### src/rtl/port_receiver_pkg.sv
// Shared definitions for the switch port receiver and transceiver: flit geometry,
// handshake state encoding and queue width helpers.
package port_receiver_pkg;

    localparam int DATA_SIZE_DEF = 32;
    localparam int ADDR_SIZE_DEF = 4;
    localparam int DEPTH_DEF     = 4;

    typedef enum logic [0:0] {
        HS_IDLE = 1'b0,
        HS_ACK  = 1'b1
    } hs_state_e;

    function automatic int bus_size(input int data_size, input int addr_size);
        return data_size + addr_size + 1;
    endfunction

    // The tail flag sits just above the destination address field.
    function automatic int tail_idx(input int addr_size);
        return addr_size;
    endfunction

    function automatic int ptr_width(input int depth);
        return (depth > 1) ? $clog2(depth) : 1;
    endfunction

    function automatic int cnt_width(input int depth);
        return $clog2(depth + 1);
    endfunction

endpackage

### src/rtl/flit_fifo.sv
// First-word-fall-through circular flit buffer; head entry is visible on dout
// without a read strobe, pops and pushes on a full/empty queue are ignored.
module flit_fifo
    import port_receiver_pkg::*;
#(
    parameter int W     = 37,
    parameter int DEPTH = 4,
    parameter int PW    = ptr_width(DEPTH),
    parameter int CW    = cnt_width(DEPTH)
) (
    input  logic          clk,
    input  logic          a_rst_n,
    input  logic          push,
    input  logic          pop,
    input  logic [W-1:0]  din,
    output logic [W-1:0]  dout,
    output logic          empty,
    output logic          full,
    output logic [CW-1:0] count
);

    logic [W-1:0]  mem_r [DEPTH];
    logic [PW-1:0] wr_ptr_r;
    logic [PW-1:0] rd_ptr_r;
    logic [CW-1:0] count_r;
    logic          push_ok_s;
    logic          pop_ok_s;

    assign empty     = (count_r == CW'(0));
    assign full      = (count_r == CW'(DEPTH));
    assign count     = count_r;
    assign dout      = mem_r[rd_ptr_r];
    assign push_ok_s = push & ~full;
    assign pop_ok_s  = pop & ~empty;

    // Storage array write port
    always_ff @(posedge clk or negedge a_rst_n) begin
        if (!a_rst_n) begin
            for (int i = 0; i < DEPTH; i++) begin
                mem_r[i] <= '0;
            end
        end else if (push_ok_s) begin
            mem_r[wr_ptr_r] <= din;
        end
    end

    // Pointers wrap naturally because DEPTH is a power of two
    always_ff @(posedge clk or negedge a_rst_n) begin
        if (!a_rst_n) begin
            wr_ptr_r <= PW'(0);
            rd_ptr_r <= PW'(0);
        end else begin
            if (push_ok_s) begin
                wr_ptr_r <= wr_ptr_r + PW'(1);
            end
            if (pop_ok_s) begin
                rd_ptr_r <= rd_ptr_r + PW'(1);
            end
        end
    end

    // Occupancy counter
    always_ff @(posedge clk or negedge a_rst_n) begin
        if (!a_rst_n) begin
            count_r <= CW'(0);
        end else begin
            case ({push_ok_s, pop_ok_s})
                2'b10:   count_r <= count_r + CW'(1);
                2'b01:   count_r <= count_r - CW'(1);
                default: count_r <= count_r;
            endcase
        end
    end

endmodule

### src/rtl/port_receiver.sv
// Switch input port: 4-phase wr_ready/r_ready handshake into a FWFT flit queue,
// with a count of complete packets (tail flits) resident in the queue.
module port_receiver
    import port_receiver_pkg::*;
#(
    parameter int DATA_SIZE = DATA_SIZE_DEF,
    parameter int ADDR_SIZE = ADDR_SIZE_DEF,
    parameter int DEPTH     = DEPTH_DEF,
    parameter int BUS_SIZE  = bus_size(DATA_SIZE, ADDR_SIZE)
) (
    input  logic                       clk,
    input  logic                       a_rst_n,
    input  logic                       wr_ready_in,
    input  logic [BUS_SIZE-1:0]        data_i,
    input  logic                       mem_readed,
    output logic                       r_ready_out,
    output logic [BUS_SIZE-1:0]        data_o,
    output logic                       mem_empty,
    output logic                       mem_full,
    output logic [$clog2(DEPTH+1)-1:0] pkt_cnt
);

    localparam int CW   = cnt_width(DEPTH);
    localparam int TAIL = tail_idx(ADDR_SIZE);

    hs_state_e     state_r;
    hs_state_e     state_nxt_s;
    logic          push_s;
    logic          pop_ok_s;
    logic          tail_push_s;
    logic          tail_pop_s;
    logic          fifo_empty_s;
    logic          fifo_full_s;
    logic [CW-1:0] fifo_count_s;
    logic [CW-1:0] pkt_cnt_r;

    flit_fifo #(
        .W     (BUS_SIZE),
        .DEPTH (DEPTH)
    ) u_fifo (
        .clk     (clk),
        .a_rst_n (a_rst_n),
        .push    (push_s),
        .pop     (mem_readed),
        .din     (data_i),
        .dout    (data_o),
        .empty   (fifo_empty_s),
        .full    (fifo_full_s),
        .count   (fifo_count_s)
    );

    // Handshake state register
    always_ff @(posedge clk or negedge a_rst_n) begin
        if (!a_rst_n) begin
            state_r <= HS_IDLE;
        end else begin
            state_r <= state_nxt_s;
        end
    end

    // Handshake next state; a full queue holds upstream waiting in IDLE
    always_comb begin
        state_nxt_s = state_r;
        push_s      = 1'b0;
        case (state_r)
            HS_IDLE: begin
                if (wr_ready_in && !fifo_full_s) begin
                    push_s      = 1'b1;
                    state_nxt_s = HS_ACK;
                end else begin
                    state_nxt_s = HS_IDLE;
                end
            end
            HS_ACK: begin
                if (!wr_ready_in) begin
                    state_nxt_s = HS_IDLE;
                end else begin
                    state_nxt_s = HS_ACK;
                end
            end
            default: state_nxt_s = HS_IDLE;
        endcase
    end

    assign pop_ok_s    = mem_readed & ~fifo_empty_s;
    assign tail_push_s = push_s & data_i[TAIL];
    assign tail_pop_s  = pop_ok_s & data_o[TAIL];

    // Resident packet counter
    always_ff @(posedge clk or negedge a_rst_n) begin
        if (!a_rst_n) begin
            pkt_cnt_r <= CW'(0);
        end else begin
            case ({tail_push_s, tail_pop_s})
                2'b10:   pkt_cnt_r <= pkt_cnt_r + CW'(1);
                2'b01:   pkt_cnt_r <= pkt_cnt_r - CW'(1);
                default: pkt_cnt_r <= pkt_cnt_r;
            endcase
        end
    end

    assign r_ready_out = (state_r == HS_ACK);
    assign mem_empty   = (fifo_count_s == CW'(0));
    assign mem_full    = (fifo_count_s == CW'(DEPTH));
    assign pkt_cnt     = pkt_cnt_r;

endmodule

### config.mk
export PLATFORM = ihp-sg13g2
export DESIGN_NAME = port_receiver
export DESIGN_NICKNAME = d
export VERILOG_FILES = /design/src/rtl/port_receiver_pkg.sv /design/src/rtl/flit_fifo.sv /design/src/rtl/port_receiver.sv
export SDC_FILE = /design/constraint.sdc
export NUM_CORES = 1
export LEC_CHECK = 0
export BUFFER_PORTS_ARGS = -buffer_cell sg13g2_buf_2
export CAP_MARGIN = 5
export CORE_MARGIN = 24
export CORE_UTILIZATION = 40
export CTS_CLUSTER_DIAMETER = 40
export DETAILED_ROUTE_END_ITERATION = 10
export GPL_TIMING_DRIVEN = 0
export PLACE_DENSITY_LB_ADDON = 0.1
export SLEW_MARGIN = 20
export SYNTH_ARGS = -nofsm -noshare
export SYNTH_HDL_FRONTEND = slang
export SYNTH_SLANG_ARGS = --single-unit
export TNS_END_PERCENT = 10
### constraint.sdc
create_clock -name clk -period 1.15 [get_ports clk]
set_input_delay 0.115 -clock clk [delete_from_list [all_inputs] [get_ports clk]]
set_output_delay 0.115 -clock clk [all_outputs]
set_load 0.02 [all_outputs]
==> impl_metrics.json, run 1 <==
{
  "grt_pass1_wl_mm": 38.4,
  "whs_path_depth": 5,
  "relSlewSlack_pct": 89.9,
  "sw_frac_of_total_pct": 22.4,
  "antenna_left": 0,
  "cts-root-buf": "buf_8",
  "hold_class": "in2reg",
  "setup.worst_path.class": "reg2out",
  "finalWorstSetupSlack_ns": -0.213,
  "ys_ff_latch": 159,
  "crit_buf_inv": 5,
  "row_count": 46,
  "grt_usage_pct": 6.71,
  "r2r-start": "u_fifo.count[1]",
  "first_pass_iters": 4,
  "switching_power_mw": 6.02,
  "crit_required_ns": 1.03,
  "whs_ns": 0.0724,
  "synth_top_area_share_pct": 60.4,
  "ys_seq_area_share_pct": 60.4,
  "cts_sinks": 159,
  "pwr-share-clk_pct": 22.0,
  "die_x_um": 228,
  "synth_area_leaders": "dfrbpq_1 60%, mux2_1 21%, mux4_1 11%",
  "fmax_mhz": 734,
  "antenna_found_initial": 0,
  "skew_ns": 0.00341,
  "wl_metal3_mm": 11.9,
  "coreArea_sq_um": 31200,
  "dp_hpwl_mm": 18.9,
  "path_max_fanout": 6,
  "peakVddDrop_uv": 13100,
  "grt-ovfl-total": 0,
  "synth_area_sq_um": 12900,
  "grt_pass1_vias": 4982,
  "wl_metal4_um": 82,
  "p_int_mw": 20.9,
  "path_depth": 6,
  "r2r_slack_ns": -0.14,
  "gp_congestion": 0.505,
  "p_per_area_nw_per_um2": 1520,
  "drt_iter0_markers": 149,
  "syn_avg_cell_area_sq_um": 30.9,
  "synth_warnings": 1,
  "drt-total-wl_mm": 25.6,
  "cellLeakagePower_nw": 1040,
  "synth_cells": 417,
  "hold_path_startpoint": "wr_ready_in",
  "drive_above_1_share_pct": 30.5,
  "setup_viol": 153,
  "wl_metal2_mm": 13.6,
  "fin_crit_ns": 1.36,
  "crit_slowest_cell": "mux4_1",
  "ys_types": 28,
  "r2r-end": "u_fifo.mem_r[92]",
  "die_area_sq_um": 51800,
  "hold_violations": 0,
  "dr_total_vias": 4265,
  "io_pins": 84,
  "worstPathCellList": "buf_8 > buf_16 > buf_1 > buf_16 > mux4_1 > buf_8",
  "ff2ff_path_depth": 10,
  "vias_per_cell": 6.47,
  "numPortBuffers": 83,
  "drv_fanout": 1,
  "end_kind": "output port",
  "cap_violations": 0,
  "outcome": "finished with violations",
  "finalMaxSlewViolations": 0,
  "cp_data_arrival_time_ns": 1.25,
  "dp_slack_ns": -0.873,
  "n_antenna_cell": 0,
  "sequentialPowerShare_pct": 45.3,
  "dp.cells": 553,
  "clk_latency_ns": 0.37,
  "yosysTopAreaCell": "dfrbpq_1",
  "whs_endpoint": "u_fifo.wr_ptr_r[0]",
  "numCtsBuffers": 49,
  "critical_path.top_delay_family": "buffers and inverters",
  "synthesis.nets": 458,
  "tap-cell-count": 0,
  "wl_per_cell_um": 38.8,
  "layout.nets": 701,
  "rsz0062_at_grt": "true",
  "htreeDepth": 5,
  "crit_path_max_incr_delay_ns": 0.23,
  "worstMarginPinSlew_ns": 0.254,
  "drc_errors": 0,
  "n_fill_cell": 1487,
  "setup.worst_path.start_class": "register",
  "initial_utilization_pct": 41.3,
  "die_y_um": 228,
  "cts_tree": "done",
  "path_clk_slew_ns": 0.03,
  "cts_buffer_depth": 3,
  "grt_max_degree": 17,
  "utilization_pct": 56.7,
  "dr.max_layer_used": "Metal4",
  "finalCritPeriodShare_pct": 119,
  "failed_checks": "fanout limit, setup timing",
  "area_delta_synth_final_pct": 37.3,
  "instances_no_fill": 659,
  "power_frac_comb_pct": 32.6
}
[sequential cells by signal, indices dropped and copies added (netlist names)]
name             flops
u_fifo.rd_ptr_r      2
u_fifo.wr_ptr_r      2
u_fifo.count         3
r_ready_out          1
u_fifo.mem_r       148
pkt_cnt              3
[worst max path at each step]
stage | start | end | slack [ns]
6_report | u_fifo.rd_ptr_r[0] | data_o[27] | -0.21
5_1_grt | u_fifo.rd_ptr_r[0] | data_o[1] | -0.30
4_1_cts | u_fifo.rd_ptr_r[0] | data_o[1] | -0.27
3_5_place_dp | u_fifo.rd_ptr_r[0] | data_o[1] | -0.87
3_3_place_gp | a_rst_n | u_fifo.mem_r[29] | -1.17
2_1_floorplan | r_ready_out | u_fifo.mem_r[100] | 0.02
[routing by layer]
layer / vias to the layer above / track usage, %
Metal5: - / 0
Metal4: 0 / 0
Metal3: 20 / 11.4
Metal2: 2025 / 15.9
Metal1: 2220 / -
[power by group through the flow]
stage / Combinational, mW / Sequential (mW) / Clock, mW
final: 8.79 / 12.2 / 5.94
after global routing: 9.37 / 12.4 / 6.25
after CTS: 8.43 / 12.2 / 5.98
after detailed placement: 7.25 / 12.3 / 0
after global placement: 7.00 / 12.2 / 0
after floorplan: 5.03 / 11.9 / 0
[cell families after synthesis]
family          synth area share, %
flops                          60.4
xor+xnor                       1.24
simple gates                   1.80
compound gates                0.605
mux                            31.7
buf+inv                        4.22
[metrics by stage]
stage | power [mW] | setup TNS (ns) | cell area (sq um)
floorplan | 17.0 | 0 | 12900
global placement | 19.2 | -185.30 | 13700
detailed placement | 19.5 | -107.80 | 14000
CTS | 26.6 | -17.39 | 17400
global route | 28.0 | -26.34 | 17700
finish | 26.9 | -14.94 | 17700
[cell usage after synthesis]
| cell | instances |
|---|---|
| dfrbpq_1 | 159 |
| mux2_1 | 148 |
| mux4_1 | 37 |
| buf_8 | 11 |
| xnor2_1 | 8 |
| a21oi_1 | 6 |
| buf_1 | 6 |
| buf_2 | 5 |
| buf_16 | 3 |
| buf_4 | 3 |
| inv_1 | 3 |
| nand3_1 | 3 |
| nor3_1 | 3 |
| xor2_1 | 3 |
| and2_1 | 2 |
| nand2_1 | 2 |
| nand2b_1 | 2 |
| nand3b_1 | 2 |
| nor4_1 | 2 |
| a21oi_2 | 1 |
| and3_1 | 1 |
| and4_1 | 1 |
| nand2_2 | 1 |
| nor2_2 | 1 |
| nor2b_1 | 1 |
| o21ai_1 | 1 |
| or2_1 | 1 |
| or3_1 | 1 |
[placed cells by master, fill, tap and decap left out]
cell type / instances
a21oi_1: 5
a21oi_2: 2
and2_1: 2
and3_1: 1
and4_1: 1
buf_1: 42
buf_16: 52
buf_2: 81
buf_4: 5
buf_8: 50
dfrbpq_1: 156
dfrbpq_2: 3
dlygate4sd3_1: 39
inv_1: 3
inv_2: 1
mux2_1: 148
mux4_1: 37
nand2_1: 1
nand2_2: 2
nand2b_1: 1
nand2b_2: 1
nand3_1: 3
nand3b_1: 2
nor2_2: 1
nor2b_1: 1
nor3_1: 2
nor3_2: 1
nor4_2: 2
o21ai_1: 1
or2_1: 1
or3_1: 1
xnor2_1: 8
xor2_1: 3
[cell type report]
class	instances	area, sq um	area share, %
buffer	27	864	4.88
clock buffer	49	1500	8.49
clock inverter	1	5.44	0.0307
inverter	3	18.1	0.102
multi-input combinational	227	4610	26.0
sequential	159	7790	44.0
timing repair buffer	193	2920	16.5
[what timing repair did]
action,4_1_cts,5_1_grt
hold endpoints to repair,151,0
gates resized for setup,131,21
hold buffers,39,0
pin swaps,4,0
endpoints found under the setup margin,179,166
setup buffers,8,10
[worst min-delay path, stage by stage]
cell and delay, ns:
buf_2 0.07, nand2b_2 0.04, a21oi_2 0.04, buf_8 0.08
xor2_1 0.05
(Power assumes the default switching activity.)
==> run 2, diff against run 1 <==
PLACE_DENSITY = 0.65   (was unset)
PLACE_DENSITY_LB_ADDON = unset   (was 0.1)
SYNTH_HIERARCHICAL = 1   (was unset)
==> impl_metrics.json, run 2 <==
{
  "outcome": "finished with violations",
  "failed_checks": "fanout limit, setup timing",
  "hold_class": "in2reg",
  "layout.nets": 729,
  "numPortBuffers": 83,
  "clk_latency_ns": 0.36,
  "drt-total-wl_mm": 25.9,
  "synthFlopType": "dfrbpq_1",
  "setup.worst_path.start_class": "register",
  "dp_slack_ns": -1.38,
  "final_common_cell": "dfrbpq_1",
  "grt_usage_pct": 6.59,
  "gp_congestion": 0.495,
  "cts_sinks": 159,
  "cts_buffer_depth": 3,
  "area_delta_synth_final_pct": 35.5,
  "crit_slowest_cell": "dfrbpq_2",
  "crit_path_max_incr_delay_ns": 0.19,
  "skew_ns": 0.00365,
  "ff2ff_path_depth": 13,
  "synth_top_area_share_pct": 58.9,
  "finalWorstSetupSlack_ns": -0.366,
  "instances_no_fill": 688,
  "antenna_left": 0,
  "dp_hpwl_mm": 18.8,
  "numCtsBuffers": 49,
  "vias_per_cell": 6.40,
  "relSlewSlack_pct": 88.8,
  "synthesis.nets": 473,
  "worstPathCellList": "buf_8 > and2_2 > nor2b_2 > nor2b_2 > buf_8 > nand2_2 > a21oi_2 > nor2b_2 > buf_8 > buf_16 > buf_16 > buf_16 > mux2_1",
  "antenna_found_initial": 0,
  "synth_area_sq_um": 13200,
  "cts_tree": "done",
  "finalMaxSlewViolations": 0,
  "peakVddDrop_uv": 23600,
  "fmax_mhz": 659,
  "die_area_sq_um": 52800,
  "power_mw": 26.5,
  "setup.worst_path.class": "reg2reg",
  "row_count": 47,
  "utilization_pct": 55.6,
  "most-common-layout-cells": "155 x dfrbpq_1, 143 x mux2_1, 84 x buf_2, 56 x buf_8, 56 x buf_1",
  "grt-ovfl-total": 0,
  "end_kind": "register",
  "initial_utilization_pct": 41.0,
  "drv_fanout": 1,
  "synth_warnings": 4,
  "cp_data_arrival_time_ns": 1.76,
  "worstMarginPinSlew_ns": 0.281,
  "p_per_area_nw_per_um2": 1480,
  "path_max_fanout": 8,
  "hold_violations": 0,
  "first_pass_iters": 4,
  "top_register": "u_fifo/mem_r",
  "setup_viol": 189,
  "dr_total_vias": 4401,
  "cellLeakagePower_nw": 1090,
  "cap_violations": 0,
  "cts-root-buf": "buf_8",
  "io_pins": 84,
  "largest_register_ffs": 148,
  "synth_common_cells": "159 x dfrbpq_1, 143 x mux2_1, 37 x mux4_1",
  "whs_path_depth": 5,
  "drt_iter0_markers": 138,
  "crit_required_ns": 1.39,
  "finalCritPeriodShare_pct": 132,
  "wl_per_cell_um": 37.7,
  "n_antenna_cell": 0,
  "synth_area_leaders": "dfrbpq_1 59%, mux2_1 20%, mux4_1 11%",
  "dp.cells": 566,
  "grt_pass1_wl_mm": 38.5,
  "post-synth-top-count-cell": "dfrbpq_1",
  "htreeDepth": 5,
  "ys_ff_latch": 159,
  "rsz0062_at_grt": "true",
  "die_x_um": 230,
  "regArea_sq_um": 7800,
  "coreArea_sq_um": 32200,
  "tns_ns": -46.57,
  "syn_avg_cell_area_sq_um": 30.6,
  "die_y_um": 230,
  "fin_crit_ns": 1.52,
  "synth_cells": 432,
  "drc_errors": 0,
  "n_fill_cell": 1584,
  "grt_max_degree": 17,
  "ys_seq_area_share_pct": 58.9,
  "tap-cell-count": 0,
  "ys_types": 30,
  "multi_input_area_sq_um": 4730,
  "grt_pass1_vias": 5039,
  "drive_above_1_share_pct": 31.5,
  "path_clk_slew_ns": 0.03,
  "yosysTopAreaCell": "dfrbpq_1"
}
run 2: where the power goes:
part           switching [mW]  internal [mW]  total (mW)
registers               0.986           11.2        12.2
clock network            1.81           4.13        5.94
logic                    3.16           5.25        8.41
run 2: final timing paths:
kind	from	slack [ns]	endpoint
worst min-delay path	mem_readed	0.08	pkt_cnt[0]
worst max-delay path	u_fifo/count[2]	-0.37	u_fifo/mem_r[99]
worst max register to register	u_fifo/count[2]	-0.37	u_fifo/mem_r[99]
worst min register to register	pkt_cnt[2]	0.28	pkt_cnt[2]
max in group asynchronous	a_rst_n	0.20	u_fifo/mem_r[99]
min in group asynchronous	a_rst_n	0.14	u_fifo/mem_r[61]
run 2: critical path, delay by kind of cell, from the launching register on:
| kind | cells | cell delay, ns |
|---|---|---|
| buffers and inverters | 6 | 0.48 |
| AND/OR/NAND/NOR | 5 | 0.48 |
| flip-flops | 1 | 0.19 |
| multiplexers | 1 | 0.16 |
| AO/OA/AOI/OAI | 1 | 0.10 |
run 2: layout make-up:
| class | count | area share, % |
|---|---|---|
| Sequential cell | 159 | 43.5 |
| Multi-Input combinational cell | 240 | 26.4 |
| Timing Repair Buffer | 208 | 16.5 |
| Clock buffer | 50 | 8.43 |
| Buffer | 28 | 5.08 |
| Inverter | 2 | 0.0607 |
| Clock inverter | 1 | 0.0304 |
run 2: per-stage QoR:
stage | cell area [sq um] | hold WS [ns]
after floorplan | 13300 | 0.202
after global placement | 14100 | 0.271
after detailed placement | 14400 | 0.273
after CTS | 17700 | -0.0459
after global routing | 17900 | 0.0862
final | 17900 | 0.0803
run 2: cell families after synthesis:
logic type | count (synthesis) | share of synthesized area, %
XOR/XNOR | 7 | 0.768
AND/OR/NAND/NOR | 37 | 2.83
multiplexers | 187 | 31.3
flip-flops | 159 | 58.9
buffers and inverters | 33 | 5.54
AO/OA/AOI/OAI | 9 | 0.672
run 2: routing by layer:
layer / track usage [%] / routed length (um) / share of wire [%]
Metal2: 16.1 / 14200 / 55
Metal3: 10.8 / 11700 / 45
Metal4: 0 / 66 / 0.25
Metal5: 0 / 0 / 0
run 2: what timing repair did:
item	in CTS	in global routing
pin swaps	3	4
endpoints found under the setup margin	194	193
resized for setup	120	14
setup buffers	21	17
hold endpoints to repair	149	4
hold buffers	37	1
==> run 3, diff against run 2 <==
ABC_AREA = 0   (was unset)
CAP_MARGIN = 20   (was 5)
REMOVE_ABC_BUFFERS = 1   (was unset)
==> impl_metrics.json, run 3 (synthesis results as in run 2) <==
{
  "antenna_left": 0,
  "tap-cell-count": 0,
  "clk_latency_ns": 0.37,
  "most-common-layout-cells": "156 x dfrbpq_1, 143 x mux2_1, 85 x buf_2, 58 x buf_8, 51 x buf_1",
  "cts-root-buf": "buf_8",
  "setup.worst_path.class": "reg2reg",
  "grt_pass1_wl_mm": 38.0,
  "largest_register_ffs": 148,
  "dp_slack_ns": -1.32,
  "finalMaxSlewViolations": 0,
  "final_common_cell": "dfrbpq_1",
  "setup.worst_path.start_class": "register",
  "die_area_sq_um": 52800,
  "crit_required_ns": 1.40,
  "drt-total-wl_mm": 25.5,
  "cts_buffer_depth": 3,
  "grt-ovfl-total": 0,
  "hold_violations": 4,
  "tns_ns": -45.75,
  "setup_viol": 192,
  "wl_metal2_mm": 13.8,
  "regArea_sq_um": 7790,
  "finalWorstSetupSlack_ns": -0.356,
  "whs_ns": -0.0298,
  "first_pass_iters": 4,
  "path_clk_slew_ns": 0.03,
  "fin_crit_ns": 1.51,
  "relSlewSlack_pct": 89.6,
  "cap_violations": 0,
  "fin_area_sq_um": 17100,
  "gp_congestion": 0.493,
  "fmax_mhz": 664,
  "cp_data_arrival_time_ns": 1.75,
  "area_delta_synth_final_pct": 29.3,
  "drc_errors": 0,
  "cts_tree": "done",
  "grt_usage_pct": 6.53,
  "layout.nets": 711,
  "end_kind": "register",
  "worstMarginPinSlew_ns": 0.262,
  "numCtsBuffers": 49,
  "coreArea_sq_um": 32200,
  "peakVddDrop_uv": 20100,
  "wl_per_cell_um": 38.1,
  "postPlaceCellArea_sq_um": 13700,
  "die_y_um": 230,
  "numPortBuffers": 83,
  "rsz0062_at_grt": "true",
  "hold_class": "in2reg",
  "row_count": 47,
  "failed_checks": "hold timing, fanout limit, setup timing",
  "multi_input_area_sq_um": 4740,
  "outcome": "finished with violations",
  "io_pins": 84,
  "power_mw": 25.9,
  "drv_fanout": 1,
  "dp_hpwl_mm": 18.4,
  "hold_buffers": 38,
  "path_max_fanout": 8,
  "top_register": "u_fifo/mem_r",
  "skew_ns": 0.00767,
  "wl_metal4_um": 91,
  "n_fill_cell": 1618,
  "drt_iter0_markers": 167,
  "htreeDepth": 5,
  "p_per_area_nw_per_um2": 1520,
  "dr_total_vias": 4375,
  "cts_sinks": 159,
  "n_antenna_cell": 0,
  "finalCritPeriodShare_pct": 131,
  "initial_utilization_pct": 41.0,
  "grt_pass1_vias": 5002,
  "grt_max_degree": 17,
  "wl_metal3_mm": 11.6,
  "antenna_found_initial": 0,
  "cellLeakagePower_nw": 1120,
  "drive_above_1_share_pct": 30.3,
  "die_x_um": 230,
  "vias_per_cell": 6.54
}
==> run 3: changes by cell type in the layout (fill, tap and decap cells not counted), moves of 2 or more <==
cell,change
buf_16,-19
buf_1,-5
buf_8,+2
buf_4,+2
==> run 3: per-layer routing <==
layer	track usage (%)	up-vias	part of all wire [%]
Metal4	0	0	0.36
Metal3	10.7	26	46
Metal5	0	-	0
Metal1	-	2245	-
Metal2	15.9	2104	54
==> run 3: critical path, stage by stage (launching register included) <==
cell	delay, ns
dfrbpq_1	0.17
buf_2	0.08
nor2_2	0.04
and2_2	0.09
nor2b_2	0.06
nor2b_2	0.15
nand2_2	0.08
a21oi_2	0.09
nor2b_2	0.21
buf_8	0.15
buf_16	0.09
mux2_1	0.16
==> run 3: final timing paths <==
check	start	endpoint	slack (ns)	cells after the start
hold reg to reg	pkt_cnt[2]	pkt_cnt[2]	0.29	1
setup / recovery	u_fifo/count[0]	u_fifo/mem_r[102]	-0.36	11
max in group asynchronous	a_rst_n	u_fifo/mem_r[80]	0.46	4
setup reg to reg	u_fifo/count[0]	u_fifo/mem_r[102]	-0.36	11
min in group asynchronous	a_rst_n	u_fifo/mem_r[94]	0.13	2
hold / removal	data_i[28]	u_fifo/mem_r[65]	-0.03	2
==> run 3: metrics by stage <==
| step | cells | hold WS [ns] | utilization (%) |
|---|---|---|---|
| finish | 669 | -0.0298 | 53.1 |
| global route | 669 | -0.0619 | 53.1 |
| CTS | 668 | -0.0520 | 51.7 |
| detailed placement | 551 | 0.276 | 42.6 |
| global placement | 484 | 0.274 | 41.1 |
| floorplan | 401 | 0.202 | - |
==> run 3: power by group <==
part | internal, mW | switching, mW | total, mW
clock network | 4.12 | 1.85 | 5.97
logic | 4.80 | 2.99 | 7.80
registers | 11.2 | 0.968 | 12.2
==> run 3: repair_timing <==
item                                   4_1_cts  5_1_grt
endpoints found under the hold margin      150        4
setup endpoints to repair                  196      194
setup buffers                               30        8
gates cloned                                 0        0
pin swaps                                    4        5
gates resized for setup                    104       43
==> run 3: layout make-up <==
class	count	share of cell area, %
clock buffer	49	8.79
sequential	159	45.6
clock inverter	1	0.0318
inverter	2	0.0636
timing repair buffer	218	17.9
multi-input combinational	240	27.7
